Note: the PDK is modified. The flow below ran on ASAP7 with modified .lib files, in which the cells' delays, pin capacitances and power were randomly rescaled. The results are therefore not those of the original ASAP7. The other PDK files (.lef, .gds, wire RC) are unchanged.

**config.mk**
```make
export PLATFORM = asap7
export DESIGN_NAME = mips_cpu_mem_access
export DESIGN_NICKNAME = d
export VERILOG_FILES = /design/src/rtl/mips_cpu_mem_pkg.sv /design/src/rtl/mips_cpu_store_align.sv /design/src/rtl/mips_cpu_mem_access.sv
export SDC_FILE = /design/constraint.sdc
export NUM_CORES = 1
export LEC_CHECK = 0
export ABC_AREA = 1
export BC_NLDM_LIB_FILES = /design/modified/asap7sc7p5t_AO_RVT_FF_nldm_211120.lib /design/modified/asap7sc7p5t_INVBUF_RVT_FF_nldm_220122.lib /design/modified/asap7sc7p5t_OA_RVT_FF_nldm_211120.lib /design/modified/asap7sc7p5t_SIMPLE_RVT_FF_nldm_211120.lib /design/modified/asap7sc7p5t_SEQ_RVT_FF_nldm_220123.lib
export BUFFER_PORTS_ARGS = -buffer_cell BUFx2_ASAP7_75t_R
export CAP_MARGIN = 20
export CORE_ASPECT_RATIO = 2
export CORE_MARGIN = 1
export CORE_UTILIZATION = 57
export CORNER = BC
export CTS_CLUSTER_DIAMETER = 8
export DETAILED_ROUTE_END_ITERATION = 8
export HOLD_SLACK_MARGIN = 8.0
export PLACE_DENSITY_LB_ADDON = 0.15
export SETUP_SLACK_MARGIN = 5.0
export SLEW_MARGIN = 25
export SYNTH_ARGS = -nofsm -noshare
export SYNTH_HDL_FRONTEND = slang
export SYNTH_HIERARCHICAL = 1
export SYNTH_MINIMUM_KEEP_SIZE = 0
export SYNTH_SLANG_ARGS = --single-unit
```
**constraint.sdc**
```tcl
# times in ps, capacitances in fF
create_clock -name clk -period 920 [get_ports clk]
set_input_delay 276 -clock clk [delete_from_list [all_inputs] [get_ports clk]]
set_output_delay 276 -clock clk [all_outputs]
set_load 5 [all_outputs]
```
**src/rtl/mips_cpu_mem_pkg.sv**
```systemverilog
// Shared types and helpers for the load/store bus sequencer and the downstream wordmask stage.
package mips_cpu_mem_pkg;

  localparam int unsigned ADDR_W = 32;
  localparam int unsigned DATA_W = 32;
  localparam int unsigned BE_W   = DATA_W / 8;
  localparam int unsigned OP_W   = 4;
  localparam int unsigned MSK_W  = 3;
  localparam int unsigned OFF_W  = 2;

  typedef enum logic [OP_W-1:0] {
    OP_LW  = 4'd0,
    OP_LH  = 4'd1,
    OP_LHU = 4'd2,
    OP_LB  = 4'd3,
    OP_LBU = 4'd4,
    OP_LWL = 4'd5,
    OP_LWR = 4'd6,
    OP_SW  = 4'd7,
    OP_SH  = 4'd8,
    OP_SB  = 4'd9
  } mem_op_t;

  // Mode codes understood by wordmask.
  localparam logic [MSK_W-1:0] MSK_WORD  = 3'b000;
  localparam logic [MSK_W-1:0] MSK_HALF  = 3'b001;
  localparam logic [MSK_W-1:0] MSK_HALFU = 3'b010;
  localparam logic [MSK_W-1:0] MSK_BYTE  = 3'b011;
  localparam logic [MSK_W-1:0] MSK_BYTEU = 3'b100;
  localparam logic [MSK_W-1:0] MSK_LWL   = 3'b101;
  localparam logic [MSK_W-1:0] MSK_LWR   = 3'b110;

  typedef enum logic [1:0] {
    ST_IDLE  = 2'd0,
    ST_READ  = 2'd1,
    ST_WRITE = 2'd2,
    ST_RESP  = 2'd3
  } mem_state_t;

  function automatic logic is_store(input mem_op_t op);
    return (op == OP_SW) || (op == OP_SH) || (op == OP_SB);
  endfunction

  // Only the low address bits matter for alignment.
  function automatic logic is_misaligned(input mem_op_t op, input logic [OFF_W-1:0] addr);
    logic bad;
    bad = 1'b0;
    case (op)
      OP_LW, OP_SW:         bad = (addr != 2'b00);
      OP_LH, OP_LHU, OP_SH: bad = addr[0];
      default:              bad = 1'b0;
    endcase
    return bad;
  endfunction

  function automatic logic [MSK_W-1:0] msk_code(input mem_op_t op);
    logic [MSK_W-1:0] code;
    code = MSK_WORD;
    case (op)
      OP_LH:   code = MSK_HALF;
      OP_LHU:  code = MSK_HALFU;
      OP_LB:   code = MSK_BYTE;
      OP_LBU:  code = MSK_BYTEU;
      OP_LWL:  code = MSK_LWL;
      OP_LWR:  code = MSK_LWR;
      default: code = MSK_WORD;
    endcase
    return code;
  endfunction

endpackage

```
**src/rtl/mips_cpu_store_align.sv**
```systemverilog
// Combinational byte-lane and store-data alignment for a single 32-bit little-endian access.
module mips_cpu_store_align
  import mips_cpu_mem_pkg::*;
(
  input  mem_op_t                 op,
  input  logic [OFF_W-1:0]        addr_lo,
  input  logic [DATA_W-1:0]       wdata,
  output logic [BE_W-1:0]         byteenable_c,
  output logic [DATA_W-1:0]       writedata_c
);

  // Loads read the full word; wordmask does the lane extraction.
  always_comb begin
    byteenable_c = 4'b1111;
    writedata_c  = '0;
    case (op)
      OP_SW: begin
        writedata_c = wdata;
      end
      OP_SH: begin
        byteenable_c = addr_lo[1] ? 4'b1100 : 4'b0011;
        writedata_c  = {2{wdata[15:0]}};
      end
      OP_SB: begin
        byteenable_c = BE_W'(4'b0001 << addr_lo);
        writedata_c  = {4{wdata[7:0]}};
      end
      default: begin
        byteenable_c = 4'b1111;
        writedata_c  = '0;
      end
    endcase
  end

endmodule

```
**src/rtl/mips_cpu_mem_access.sv**
```systemverilog
// Load/store sequencer: one Avalon-MM access per request, raw read word plus wordmask codes back.
module mips_cpu_mem_access
  import mips_cpu_mem_pkg::*;
(
  input  logic                 clk,
  input  logic                 reset,
  input  logic                 req_valid,
  output logic                 req_ready,
  input  mem_op_t              req_op,
  input  logic [ADDR_W-1:0]    req_addr,
  input  logic [DATA_W-1:0]    req_wdata,
  output logic [ADDR_W-1:0]    avm_address,
  output logic                 avm_read,
  output logic                 avm_write,
  output logic [BE_W-1:0]      avm_byteenable,
  output logic [DATA_W-1:0]    avm_writedata,
  input  logic [DATA_W-1:0]    avm_readdata,
  input  logic                 avm_waitrequest,
  output logic                 resp_valid,
  output logic [DATA_W-1:0]    resp_data,
  output logic [MSK_W-1:0]     resp_msk_cnt,
  output logic [OFF_W-1:0]     resp_msk_cnt2,
  output logic                 resp_err
);

  mem_state_t          state;
  logic [BE_W-1:0]     be_c;
  logic [DATA_W-1:0]   wd_c;
  logic                misaligned_c;
  logic                store_c;

  assign misaligned_c = is_misaligned(req_op, req_addr[OFF_W-1:0]);
  assign store_c      = is_store(req_op);

  mips_cpu_store_align u_store_align (
    .op           (req_op),
    .addr_lo      (req_addr[OFF_W-1:0]),
    .wdata        (req_wdata),
    .byteenable_c (be_c),
    .writedata_c  (wd_c)
  );

  // Bus address, lanes and data are captured at accept so they stay stable while stalled.
  always_ff @(posedge clk) begin
    if (reset) begin
      state          <= ST_IDLE;
      req_ready      <= 1'b1;
      avm_address    <= '0;
      avm_read       <= 1'b0;
      avm_write      <= 1'b0;
      avm_byteenable <= '0;
      avm_writedata  <= '0;
      resp_valid     <= 1'b0;
      resp_data      <= '0;
      resp_msk_cnt   <= '0;
      resp_msk_cnt2  <= '0;
      resp_err       <= 1'b0;
    end else begin
      case (state)
        ST_IDLE: begin
          if (req_valid) begin
            req_ready     <= 1'b0;
            resp_data     <= '0;
            resp_msk_cnt  <= msk_code(req_op);
            resp_msk_cnt2 <= req_addr[OFF_W-1:0];
            resp_err      <= misaligned_c;
            if (misaligned_c) begin
              resp_valid <= 1'b1;
              state      <= ST_RESP;
            end else begin
              avm_address    <= {req_addr[ADDR_W-1:OFF_W], 2'b00};
              avm_byteenable <= be_c;
              avm_writedata  <= wd_c;
              if (store_c) begin
                avm_write <= 1'b1;
                state     <= ST_WRITE;
              end else begin
                avm_read <= 1'b1;
                state    <= ST_READ;
              end
            end
          end
        end
        ST_READ: begin
          if (!avm_waitrequest) begin
            avm_read   <= 1'b0;
            resp_data  <= avm_readdata;
            resp_valid <= 1'b1;
            state      <= ST_RESP;
          end
        end
        ST_WRITE: begin
          if (!avm_waitrequest) begin
            avm_write  <= 1'b0;
            resp_valid <= 1'b1;
            state      <= ST_RESP;
          end
        end
        ST_RESP: begin
          resp_valid <= 1'b0;
          req_ready  <= 1'b1;
          state      <= ST_IDLE;
        end
        default: begin
          avm_read   <= 1'b0;
          avm_write  <= 1'b0;
          resp_valid <= 1'b0;
          req_ready  <= 1'b1;
          state      <= ST_IDLE;
        end
      endcase
    end
  end

endmodule

```
**asap7_excerpts/config.mk**
```make
# Excerpt of asap7/config.mk
# The design's config.mk overrides what is set with ?=.
export DONT_USE_CELLS          = *x1p*_ASAP7* *xp*_ASAP7*
export DONT_USE_CELLS          += SDF* ICG*
export PLACE_DENSITY ?= 0.60
export MIN_ROUTING_LAYER       ?= M2
export MIN_CLK_ROUTING_LAYER   ?= M4
export MAX_ROUTING_LAYER       ?= M7
```
**asap7_excerpts/tech.lef**
```lef
# Excerpt of asap7/lef/asap7_tech_1x_201209.lef
LAYER M2
  TYPE ROUTING ;
  DIRECTION HORIZONTAL ;
  WIDTH 0.018 ;
  PITCH 0.045 0.036 ;
END M2
LAYER M3
  TYPE ROUTING ;
  DIRECTION VERTICAL ;
  PITCH 0.036 ;
  WIDTH 0.018 ;
END M3
LAYER M4
  TYPE ROUTING ;
  DIRECTION HORIZONTAL ;
  PITCH 0.048 ;
  WIDTH 0.024 ;
END M4
LAYER M5
  TYPE ROUTING ;
  DIRECTION VERTICAL ;
  PITCH 0.048 ;
  WIDTH 0.024 ;
END M5
LAYER M6
  TYPE ROUTING ;
  DIRECTION HORIZONTAL ;
  PITCH 0.064 ;
  WIDTH 0.032 ;
END M6
LAYER M7
  TYPE ROUTING ;
  DIRECTION VERTICAL ;
  PITCH 0.064 ;
  WIDTH 0.032 ;
  TYPE ROUTING ;
  DIRECTION VERTICAL ;
END M7
# Excerpt of asap7/lef/asap7sc7p5t_28_R_1x_220121a.lef
SITE asap7sc7p5t
  CLASS CORE ;
  SIZE 0.054 BY 0.270 ;
END asap7sc7p5t
```
**asap7_excerpts/setRC.tcl**
```tcl
# Excerpt of asap7/setRC.tcl
# Resistance in kohm and capacitance in fF, per um of wire. Final timing uses extracted values instead.
set_layer_rc -layer M2 -resistance 4.62311E-02 -capacitance 1.84542E-01
set_layer_rc -layer M3 -resistance 3.63251E-02 -capacitance 1.53955E-01
set_layer_rc -layer M4 -resistance 2.03083E-02 -capacitance 1.89434E-01
set_layer_rc -layer M5 -resistance 1.93005E-02 -capacitance 1.71593E-01
set_layer_rc -layer M6 -resistance 1.18619E-02 -capacitance 1.76146E-01
set_layer_rc -layer M7 -resistance 1.25311E-02 -capacitance 1.47030E-01
set_wire_rc -signal -resistance 3.23151E-02 -capacitance 1.73323E-01
set_wire_rc -clock -resistance 5.13971E-02 -capacitance 1.44549E-01
```
**asap7_excerpts/modified/cells.lib**
```liberty
/* modified .lib (not the original values) */
/* Excerpt of the modified library that the flow read. Cells: for some kinds of gate, the type with
   the most instances after synthesis. It also covers part of the worst setup path after layout.
   Some of that path's arcs have their delay table, with only the index points near the path's slews
   and loads. The other tables are samples, cut to their first index points. All files have the
   units and conditions of the first. Everything else is left out. */
/* /design/modified/asap7sc7p5t_AO_RVT_FF_nldm_211120.lib (modified) */
library (asap7sc7p5t_AO_RVT_FF_nldm_211120) {
  delay_model : table_lookup;
  capacitive_load_unit (1,ff);
  leakage_power_unit : "1pW";
  time_unit : "1ps";
  voltage_unit : "1V";
  input_threshold_pct_fall : 50;
  input_threshold_pct_rise : 50;
  nom_voltage : 0.77;
  output_threshold_pct_fall : 50;
  output_threshold_pct_rise : 50;
  slew_lower_threshold_pct_fall : 10;
  slew_lower_threshold_pct_rise : 10;
  slew_upper_threshold_pct_fall : 90;
  slew_upper_threshold_pct_rise : 90;
  lu_table_template (delay_template_7x7_x1) {
    variable_1 : input_net_transition;
    variable_2 : total_output_net_capacitance;
  }
  power_lut_template (power_template_7x7_x1) {
    variable_1 : input_transition_time;
    variable_2 : total_output_net_capacitance;
  }
  cell (AOI21x1_ASAP7_75t_R) {
    area : 0.11664;
    leakage_power () {
      value : 82.4085;
    }
    pin (Y) {
      direction : output;
      function : "(!A1 * !B) + (!A2 * !B)";
      timing () {
        related_pin : "A1";
        timing_sense : negative_unate;
        timing_type : combinational;
        cell_rise (delay_template_7x7_x1) {
          index_1 ("5, 10");
          index_2 ("0.36, 0.72, 1.44");
          values ( \
            "7.87794, 9.24577, 11.852", \
            "9.11902, 10.6396, 13.2909" \
          );
        }
      }
      internal_power () {
        related_pin : "B";
        when : "(!A1 * !A2)";
        rise_power (power_template_7x7_x1) {
          index_1 ("5, 10, 20");
          index_2 ("0.36, 0.72, 1.44");
          values ( \
            "0.29232, 0.296624, 0.301097", \
            "0.287401, 0.289788, 0.294", \
            "0.291221, 0.292075, 0.293608" \
          );
        }
      }
    }
    pin (A1) {
      direction : input;
      capacitance : 1.1902;
    }
    pin (A2) {
      direction : input;
      capacitance : 1.04618;
    }
    pin (B) {
      direction : input;
      capacitance : 1.19196;
    }
  }
}
/* /design/modified/asap7sc7p5t_INVBUF_RVT_FF_nldm_220122.lib (modified) */
library (asap7sc7p5t_INVBUF_RVT_FF_nldm_211120) {
  lu_table_template (delay_template_7x7_x1) {
    variable_1 : input_net_transition;
    variable_2 : total_output_net_capacitance;
  }
  cell (BUFx2_ASAP7_75t_R) {
    area : 0.0729;
    leakage_power () {
      value : 106.114;
    }
    pin (Y) {
      direction : output;
      function : "A";
      timing () {
        related_pin : "A";
        timing_sense : positive_unate;
        timing_type : combinational;
        cell_fall (delay_template_7x7_x1) {
          index_1 ("5, 10");
          index_2 ("2.88, 5.76, 11.52");
          values ( \
            "16.5418, 20.5863, 27.9448", \
            "18.2798, 22.2932, 29.6495" \
          );
        }
      }
    }
    pin (A) {
      direction : input;
      capacitance : 0.559731;
    }
  }
  cell (INVx1_ASAP7_75t_R) {
    area : 0.04374;
    leakage_power () {
      value : 61.3185;
    }
    pin (Y) {
      direction : output;
      function : "!A";
      timing () {
        related_pin : "A";
        timing_sense : negative_unate;
        timing_type : combinational;
        cell_fall (delay_template_7x7_x1) {
          index_1 ("80, 160, 320");
          index_2 ("5.76, 11.52, 23.04");
          values ( \
            "54.8654, 81.6739, 123.38", \
            "70.5993, 106.935, 161.163", \
            "90.8341, 139.452, 211.165" \
          );
        }
      }
    }
    pin (A) {
      direction : input;
      capacitance : 0.683716;
    }
  }
}
/* /design/modified/asap7sc7p5t_OA_RVT_FF_nldm_211120.lib (modified) */
library (asap7sc7p5t_OA_RVT_FF_nldm_211120) {
  lu_table_template (delay_template_7x7_x1) {
    variable_1 : input_net_transition;
    variable_2 : total_output_net_capacitance;
  }
  power_lut_template (power_template_7x7_x1) {
    variable_1 : input_transition_time;
    variable_2 : total_output_net_capacitance;
  }
  cell (OA211x2_ASAP7_75t_R) {
    area : 0.11664;
    pin (Y) {
      direction : output;
      function : "(A1 * B * C) + (A2 * B * C)";
      timing () {
        related_pin : "A2";
        timing_sense : positive_unate;
        timing_type : combinational;
        cell_fall (delay_template_7x7_x1) {
          index_1 ("160, 320");
          index_2 ("1.44, 2.88");
          values ( \
            "73.9819, 78.4673", \
            "99.1312, 104.095" \
          );
        }
      }
    }
    pin (A1) {
      direction : input;
      capacitance : 0.411286;
    }
    pin (A2) {
      direction : input;
      capacitance : 0.433518;
    }
    pin (B) {
      direction : input;
      capacitance : 0.332133;
    }
    pin (C) {
      direction : input;
      capacitance : 0.339918;
    }
  }
  cell (OAI21x1_ASAP7_75t_R) {
    area : 0.11664;
    leakage_power () {
      value : 126.373;
    }
    pin (Y) {
      direction : output;
      function : "(!A1 * !A2) + (!B)";
      internal_power () {
        related_pin : "B";
        when : "(!A1 * A2)";
        rise_power (power_template_7x7_x1) {
          index_1 ("5, 10, 20");
          index_2 ("0.72, 1.44");
          values ( \
            "0.668013, 0.68093", \
            "0.652538, 0.660332", \
            "0.652723, 0.658638" \
          );
        }
      }
    }
    pin (A1) {
      direction : input;
      capacitance : 0.9418;
    }
    pin (A2) {
      direction : input;
      capacitance : 0.819979;
    }
    pin (B) {
      direction : input;
      capacitance : 1.04796;
    }
  }
}
/* /design/modified/asap7sc7p5t_SIMPLE_RVT_FF_nldm_211120.lib (modified) */
library (asap7sc7p5t_SIMPLE_RVT_FF_nldm_250407) {
  lu_table_template (delay_template_7x7) {
    variable_1 : input_net_transition;
    variable_2 : total_output_net_capacitance;
  }
  cell (AND2x2_ASAP7_75t_R) {
    area : 0.08748;
    cell_leakage_power : 96.8729;
    leakage_power () {
      value : 96.8729;
    }
    pin (Y) {
      direction : output;
      function : "(A * B)";
      timing () {
        related_pin : "B";
        timing_sense : positive_unate;
        timing_type : combinational;
        cell_rise (delay_template_7x7) {
          index_1 ("20, 40, 80");
          index_2 ("23.04, 46.08");
          values ( \
            "80.9605, 131.54", \
            "87.2362, 137.784", \
            "95.0216, 145.726" \
          );
        }
      }
    }
    pin (A) {
      direction : input;
      capacitance : 0.582493;
    }
    pin (B) {
      direction : input;
      capacitance : 0.594321;
    }
  }
  cell (NAND2x1_ASAP7_75t_R) {
    area : 0.08748;
    pin (Y) {
      direction : output;
      function : "(!A) + (!B)";
      timing () {
        related_pin : "A";
        timing_sense : negative_unate;
        timing_type : combinational;
        cell_rise (delay_template_7x7) {
          index_1 ("10, 20, 40");
          index_2 ("2.88, 5.76, 11.52");
          values ( \
            "20.8444, 31.2811, 51.9591", \
            "25.519, 35.9746, 56.7089", \
            "33.8364, 45.5464, 66.281" \
          );
        }
      }
    }
    pin (A) {
      direction : input;
      capacitance : 1.03582;
    }
    pin (B) {
      direction : input;
      capacitance : 1.03733;
    }
  }
  cell (NAND3x1_ASAP7_75t_R) {
    area : 0.16038;
    cell_leakage_power : 99.3383;
    leakage_power () {
      value : 99.3383;
    }
    pin (Y) {
      direction : output;
      function : "(!A) + (!B) + (!C)";
    }
    pin (A) {
      direction : input;
      capacitance : 1.36385;
    }
    pin (B) {
      direction : input;
      capacitance : 1.32668;
    }
    pin (C) {
      direction : input;
      capacitance : 1.28007;
    }
  }
  cell (NOR2x1_ASAP7_75t_R) {
    area : 0.08748;
    cell_leakage_power : 50.4602;
    leakage_power () {
      value : 50.4602;
    }
    pin (Y) {
      direction : output;
      function : "(!A * !B)";
      timing () {
        related_pin : "A";
        timing_sense : negative_unate;
        timing_type : combinational;
        cell_rise (delay_template_7x7) {
          index_1 ("5, 10");
          index_2 ("0.72, 1.44");
          values ( \
            "12.0128, 15.3573", \
            "14.1705, 17.6218" \
          );
        }
      }
    }
    pin (A) {
      direction : input;
      capacitance : 0.871552;
    }
    pin (B) {
      direction : input;
      capacitance : 0.883352;
    }
  }
  cell (OR2x2_ASAP7_75t_R) {
    area : 0.08748;
    cell_leakage_power : 121.751;
    leakage_power () {
      value : 121.751;
    }
    pin (Y) {
      direction : output;
      function : "(A) + (B)";
      timing () {
        related_pin : "A";
        timing_sense : positive_unate;
        timing_type : combinational;
        cell_rise (delay_template_7x7) {
          index_1 ("5, 10");
          index_2 ("1.44, 2.88, 5.76");
          values ( \
            "24.568, 28.6191, 35.7607", \
            "27.2524, 31.293, 38.4478" \
          );
        }
      }
    }
    pin (A) {
      direction : input;
      capacitance : 0.602825;
    }
    pin (B) {
      direction : input;
      capacitance : 0.600644;
    }
  }
  cell (TIELOx1_ASAP7_75t_R) {
    area : 0.04374;
    cell_leakage_power : 1.64235;
    leakage_power () {
      value : 1.64235;
    }
    pin (L) {
      direction : output;
      function : "0";
    }
  }
}
/* /design/modified/asap7sc7p5t_SEQ_RVT_FF_nldm_220123.lib (modified) */
library (asap7sc7p5t_SEQ_RVT_FF_nldm_220123) {
  lu_table_template (delay_template_7x7) {
    variable_1 : input_net_transition;
    variable_2 : total_output_net_capacitance;
  }
  power_lut_template (passive_power_template_7x1) {
    variable_1 : input_transition_time;
  }
  cell (DFFHQNx1_ASAP7_75t_R) {
    area : 0.2916;
    leakage_power () {
      value : 155.219;
    }
    pin (QN) {
      direction : output;
      function : "IQN";
      timing () {
        related_pin : "CLK";
        timing_sense : non_unate;
        timing_type : rising_edge;
        cell_rise (delay_template_7x7) {
          index_1 ("5, 10, 20");
          index_2 ("0.72, 1.44");
          values ( \
            "38.4806, 42.2783", \
            "40.2737, 44.026", \
            "43.1965, 46.9965" \
          );
        }
      }
    }
    pin (CLK) {
      direction : input;
      capacitance : 0.54289;
      internal_power () {
        when : "(!D * !QN)";
        fall_power (passive_power_template_7x1) {
          index_1 ("5, 10");
          values ( \
            "1.02191, 1.01366" \
          );
        }
      }
    }
    pin (D) {
      direction : input;
      capacitance : 0.646204;
    }
    ff (IQN,IQNN) {
      clocked_on : "CLK";
      next_state : "!D";
    }
  }
}
```
Results with the modified .lib:
Word level (Yosys, flattened, before mapping)
Cells that the tools add are included.
{ "classes": {"bitwise": 1, "n_mux": 28, "n_reduce_logical": 19, "eq_ne": 20, "n_shift": 1} }
{ "ops": {"columns": ["cell", "n"], "rows": [
  ["$pmux W32 S3", 1],
  ["$mux W32", 2],
  ["$pmux W32 S2", 1],
  ["$pmux W3 S6", 1],
  ["$eq A4 B3 Y1 const B", 4],
  ["$ne A2 B2 Y1 const B", 8],
  ["$mux W1", 11],
  ["$reduce_and A5 Y1", 2],
  ["$reduce_and A3 Y1", 3],
  ["$eq A4 B2 Y1 const B", 2],
  ["$eq A4 B4 Y1 const B", 2],
  ["$mux W2", 4],
  ["$pmux W1 S2", 4],
  ["$pmux W4 S2", 1],
  ["$reduce_bool A2 Y1", 4],
  ["$pmux W2 S3", 1],
  ["$reduce_and A2 Y1", 3],
  ["$eq A2 B2 Y1 const B", 2],
  ["$eq A4 B1 Y1 const B", 1],
  ["$logic_not A4 Y1", 1],
  ["$mux W4", 1],
  ["$reduce_or A2 Y1", 2],
  ["$shl A1 B2 Y4 const A", 1],
  ["$pmux W1 S3", 1],
  ["5 further kinds", 6]
]} }
{ "word_totals": {"wordCells": 81, "regBits": 110, "inputBits": 104} }

Logic depth before layout (Yosys ltp)
{ "depth": {"word_depth": 7, "ltp_mapped": 10} }

Modules after synthesis
Netlist, hierarchy kept.
{ "by_module_without_submodules": {"columns": ["mod", "area_per_inst_um2", "cells_per_inst", "n_inst"], "rows": [
  ["mips_cpu_mem_access", 71.252, 563, 1],
  ["mips_cpu_store_align", 12.845, 106, 1]
]} }

Least setup slack after synthesis
OpenSTA, ideal clock, no wires.
{ "synth_path": {"kind": "input to register", "start": "in req_op[1]", "end": "reg avm_address[28]", "setup_slack_ps": 431.7, "setup_ps": 15.0, "arrival_ps": 473.3, "stages": 10, "path_cell_list": "NAND2x1 -> INVx2 -> NAND2x2 -> NAND3x1 -> OAI21x1 -> NAND2x2 -> BUFx4f -> BUFx6f -> OAI21x1 -> AOI21x1"} }
{ "synth_between": {"elab_chain_len": 5} }
{ "synth_lines": {"columns": ["element", "line_no", "source"], "rows": [
  ["from (decl)", "mips_cpu_mem_access.sv:9", "input mem_op_t req_op,"],
  ["$eq A4 B4 Y1 (tied with other cells)", "mips_cpu_mem_pkg.sv:48", "case (op)"],
  ["$reduce_or A3 Y1 / $reduce_or A2 Y1 (equally long branches)", "mips_cpu_mem_pkg.sv:48", null],
  ["$pmux W1 S2 (*)", "mips_cpu_mem_pkg.sv:48", null],
  ["$not A1 Y1 (no source line) (*)", null, null],
  ["$reduce_and A3 Y1 (no source line) (*)", null, null],
  ["to (signal assigned)", "mips_cpu_mem_access.sv:71", "avm_address <= {req_addr[ADDR_W-1:OFF_W], 2'b00};"],
  ["to (decl)", "mips_cpu_mem_access.sv:12", "output logic [ADDR_W-1:0] avm_address,"]
]} }
Every way passes the cells marked *; elsewhere a longest branch is shown, timed or not.
A chain may end at the register's enable or synchronous reset.

Final worst setup path
{ "layout_path": {"start": "in req_valid", "end": "reg resp_data[19]"} }
{ "layout_between": {"elab_chain_len": 2} }
{ "layout_lines": {"columns": ["element", "line_no", "source"], "rows": [
  ["from (decl)", "mips_cpu_mem_access.sv:7", "input logic req_valid,"],
  ["$ne A2 B2 Y1 (no source line)", null, null],
  ["$reduce_and A3 Y1 (no source line)", null, null],
  ["to (signal assigned)", "mips_cpu_mem_access.sv:87", "resp_data <= avm_readdata;"],
  ["to (decl)", "mips_cpu_mem_access.sv:20", "output logic [DATA_W-1:0] resp_data,"]
]} }
Every way passes these cells.

Use of the excerpt's cells after synthesis
{ "synth_cells_by_type": {"columns": ["cell_type", "n", "area_um2"], "rows": [
  ["INVx1", 140, 6.124],
  ["DFFHQNx1", 110, 32.076],
  ["AOI21x1", 83, 9.681],
  ["OAI21x1", 74, 8.631],
  ["BUFx2", 66, 4.811],
  ["NAND3x1", 50, 8.019],
  ["OA211x2", 37, 4.316],
  ["NAND2x1", 19, 1.662],
  ["NOR2x1", 6, 0.525],
  ["AND2x2", 1, 0.087],
  ["OR2x2", 1, 0.087],
  ["TIELOx1", 1, 0.044],
  ["other types (11)", 81, 8.034],
  ["all cells", 669, 84.097]
]} }

Worst setup path after layout, arc by arc
Loads are pin plus wire capacitance. Wire resistance can move a delay away from a plain table lookup.
{ "layout_launch": {"kind": "input to register", "input_arrival_ps": 276.0} }
{ "layout_path_arcs": {"columns": ["cell_type", "arc", "edge_in_out", "input_wire_delay_ps", "in_slew_ps", "fanout", "load_fF", "arc_delay_ps", "t_out_ps"], "rows": [
  ["BUFx2", "A -> Y", "fall -> fall", 0.1, 0.2, 3, 3.41, 15.4, 291.5],
  ["NAND2x1", "A -> Y", "fall -> rise", 0.4, 12.9, 11, 8.66, 42.8, 334.6],
  ["AND2x2", "B -> Y", "rise -> rise", 0.5, 79.6, 33, 25.03, 96.3, 431.4],
  ["INVx1", "A -> Y", "rise -> fall", 3.7, 139.1, 33, 19.49, 134.0, 569.1],
  ["OA211x2", "A2 -> Y", "fall -> fall", 3.6, 198.5, 1, 0.91, 78.3, 651.1]
]} }
{ "layout_capture": {"arrival_ps": 651.2, "t_required_ps": 969.7, "setup_slack_ps": 318.5} }

Results with the modified .lib:
==> flow_summary.toml <==
[cells_and_area]
drive_gt1_frac = 0.354
final_nets = 922
areaGrowthSynthToFinish_pct = 18.2
antenna_cells = 0
final_util = 0.685

[pwr]
power_leakage_nw = 59.6
ir_drop_v = 0.00302
p_per_area_mw_per_mm2 = 7330

[floorplan]
std_cell_rows = 63
ios = 214
core_area_um2 = 145
die_area_um2 = 203
die_width_um = 10.6
initial_core_util = 0.579
dieHeight_um = 19.2

[clock_network]
ctsResizeCount = 0
htreeDepth = 3
cts_tree = "built"
clock-sinks = 110
clock_path_buffers = 2
cts_hold_buf = 0
postCtsSetupBuffers = 0
clkLatencyLatePin_ps = 54
root_buffer = "BUFx4"
numCtsBuffers = 9
cts.reportedPaths.clkPinSlew_ps = 24

[timing]
max_freq_mhz = 1660
setup_violations = 0
setup_tns_ps = 0
slew_viol_final = 0
relSlewSlack = 0.319
period_share = 0.654
rsz0062_at_grt = "false"
worst_pin_slew_ps = 218
fin_crit_ps = 601
hold_viol_final = 0
finClkSkew_ps = 4.72

[setup_path]
path_buf_inv = 2
rr_endpoint = "resp_data[19]"
path_cells = "BUFx2, NAND2x1, AND2x2, INVx1, OA211x2"
worst-path-max-fanout = 33
crit_type = "input port to register"
required_ps = 970
end_kind = "register"
critPathTopFamily = "buffers and inverters"
max_stage_delay_ps = 134
ff2ff_setup_slack_ps = 413
r2r_start = "state[1]"
worst_ep_arrival_time_ps = 651
r2r_cells = 6
critPathSlowestCell = "INVx1"
critPathLaunch = "req_valid"
startpoint_type = "input port"

[job]
drv_cap = 0

[global_routing]
grt_pass1_wl_mm = 2.85
grt_usage = 0.109
grt_max_degree = 76
grt_pass1_vias = 6060
grt_overflow = 0

[min_path]
hold_path_class = "register to register"
holdPathEnd = "avm_address[21]"
min_from = "avm_address[21]"
whs_path_depth = 1

[route]
routed_wl_mm = 1.80
via_per_inst = 6.28
firstDrtPassIters = 4
drc = 0
routed-wl-m4_um = 169
ant_nets = 0
vias = 5961
wl_m2_um = 541
wl_m3_um = 955
wire_per_inst_um = 1.89
drt_iter0_drc = 140

[synth]
yosysWarnings = 33
ys_ff_latch = 110
syn-instance-count = 669
synth.distinct_cells = 23
ys.flop_type = "DFFHQNx1"
synth-seq-area-share = 0.381
postSynthAreaPerCell_um2 = 0.126
netlist_area_um2 = 84.1
ys_async_sr_fraction = 0

[placed_design]
hpwl_mm = 1.48
io_buffers = 211
gp_congestion = 0.547

[outcome]
outcome = "completed"
[report_power, final]
| part | switching, W | total, W | internal (W) | leakage, nW |
|---|---|---|---|---|
| Combinational | 0.000160 | 0.000275 | 0.000115 | 39.6 |
| Sequential | 0.0000220 | 0.000360 | 0.000338 | 18.3 |
| Clock | 0.0000649 | 0.0000940 | 0.0000291 | 1.63 |
| Total | 0.000247 | 0.000729 | 0.000482 | 59.6 |
[stage by stage]
stage                     cell area [um2]  instances  setup slack [ps]  hold WS (ps)  total power (W)
after global routing                 99.4        949               304          45.5         0.000747
after floorplan                      84.1        670               432          42.2         0.000589
after global placement               97.7        933               269          43.3         0.000641
after detailed placement             97.7        933               258          43.7         0.000645
final                                99.4        949               319          44.4         0.000729
after CTS                            99.4        949               324          44.7         0.000730
[worst max-delay path by stage]
stage | endpoint | slack, ps | depth (start not counted)
2_1_floorplan | avm_address[28] | 432 | 10
5_1_grt | resp_data[23] | 304 | 5
4_1_cts | resp_data[19] | 324 | 5
3_3_place_gp | resp_data[23] | 269 | 5
3_5_place_dp | resp_data[19] | 258 | 5
6_report | resp_data[19] | 319 | 5
[sequential cells by signal, summed over array words and instances, names as in the netlist, 2 cells and up]
name,flops
resp_data,32
state,2
resp_msk_cnt,3
avm_byteenable,4
avm_writedata,32
resp_msk_cnt2,2
avm_address,30
[Yosys cell counts (all sizes together) (4+ instances only)]
cell / n / area (um2)
AO21: 39 / 3.41
BUF: 77 / 5.86
OA21: 4 / 0.408
OAI22: 8 / 1.17
OAI21: 74 / 8.63
NAND3: 50 / 8.02
INV: 148 / 6.59
NOR2: 10 / 1.11
NAND2: 24 / 2.39
DFFHQN: 110 / 32.1
AOI21: 83 / 9.68
OA211: 37 / 4.32
[area by class of cell]
class	count	area [um2]
tie	2	0.0875
sequential	110	32.1
clock buffer	9	0.919
tap	126	3.67
inverter	148	6.62
fill	804	45.7
clock inverter	7	0.787
multi-input combinational	333	39.5
timing repair buffer	214	15.7
[metal layers]
layer	up-vias	global-route usage	part of all wire
M1	2423	-	-
M2	3089	0.189	0.30
M3	335	0.244	0.53
M4	114	0.0399	0.094
M5	0	0.0577	0.073
M6	0	0	0
M7	-	0	0
[placed cells by master, fill, tap and decap left out, types with 9 or more instances in the layout]
cell type / instances
BUFx2: 211
INVx1: 139
DFFHQNx1: 110
AOI21x1: 83
OAI21x1: 74
NAND3x1: 50
AO21x1: 39
OA211x2: 37
NAND2x1: 19
INVx2: 9
BUFx4: 9
[kinds of logic after synthesis]
| group | synth area share |
|---|---|
| other | 0.000520 |
| AO/OA/AOI/OAI | 0.330 |
| AND/OR/NAND/NOR | 0.140 |
| buffers and inverters | 0.148 |
| flip-flops | 0.381 |
Note: power is estimated with default switching activity, not from simulation.
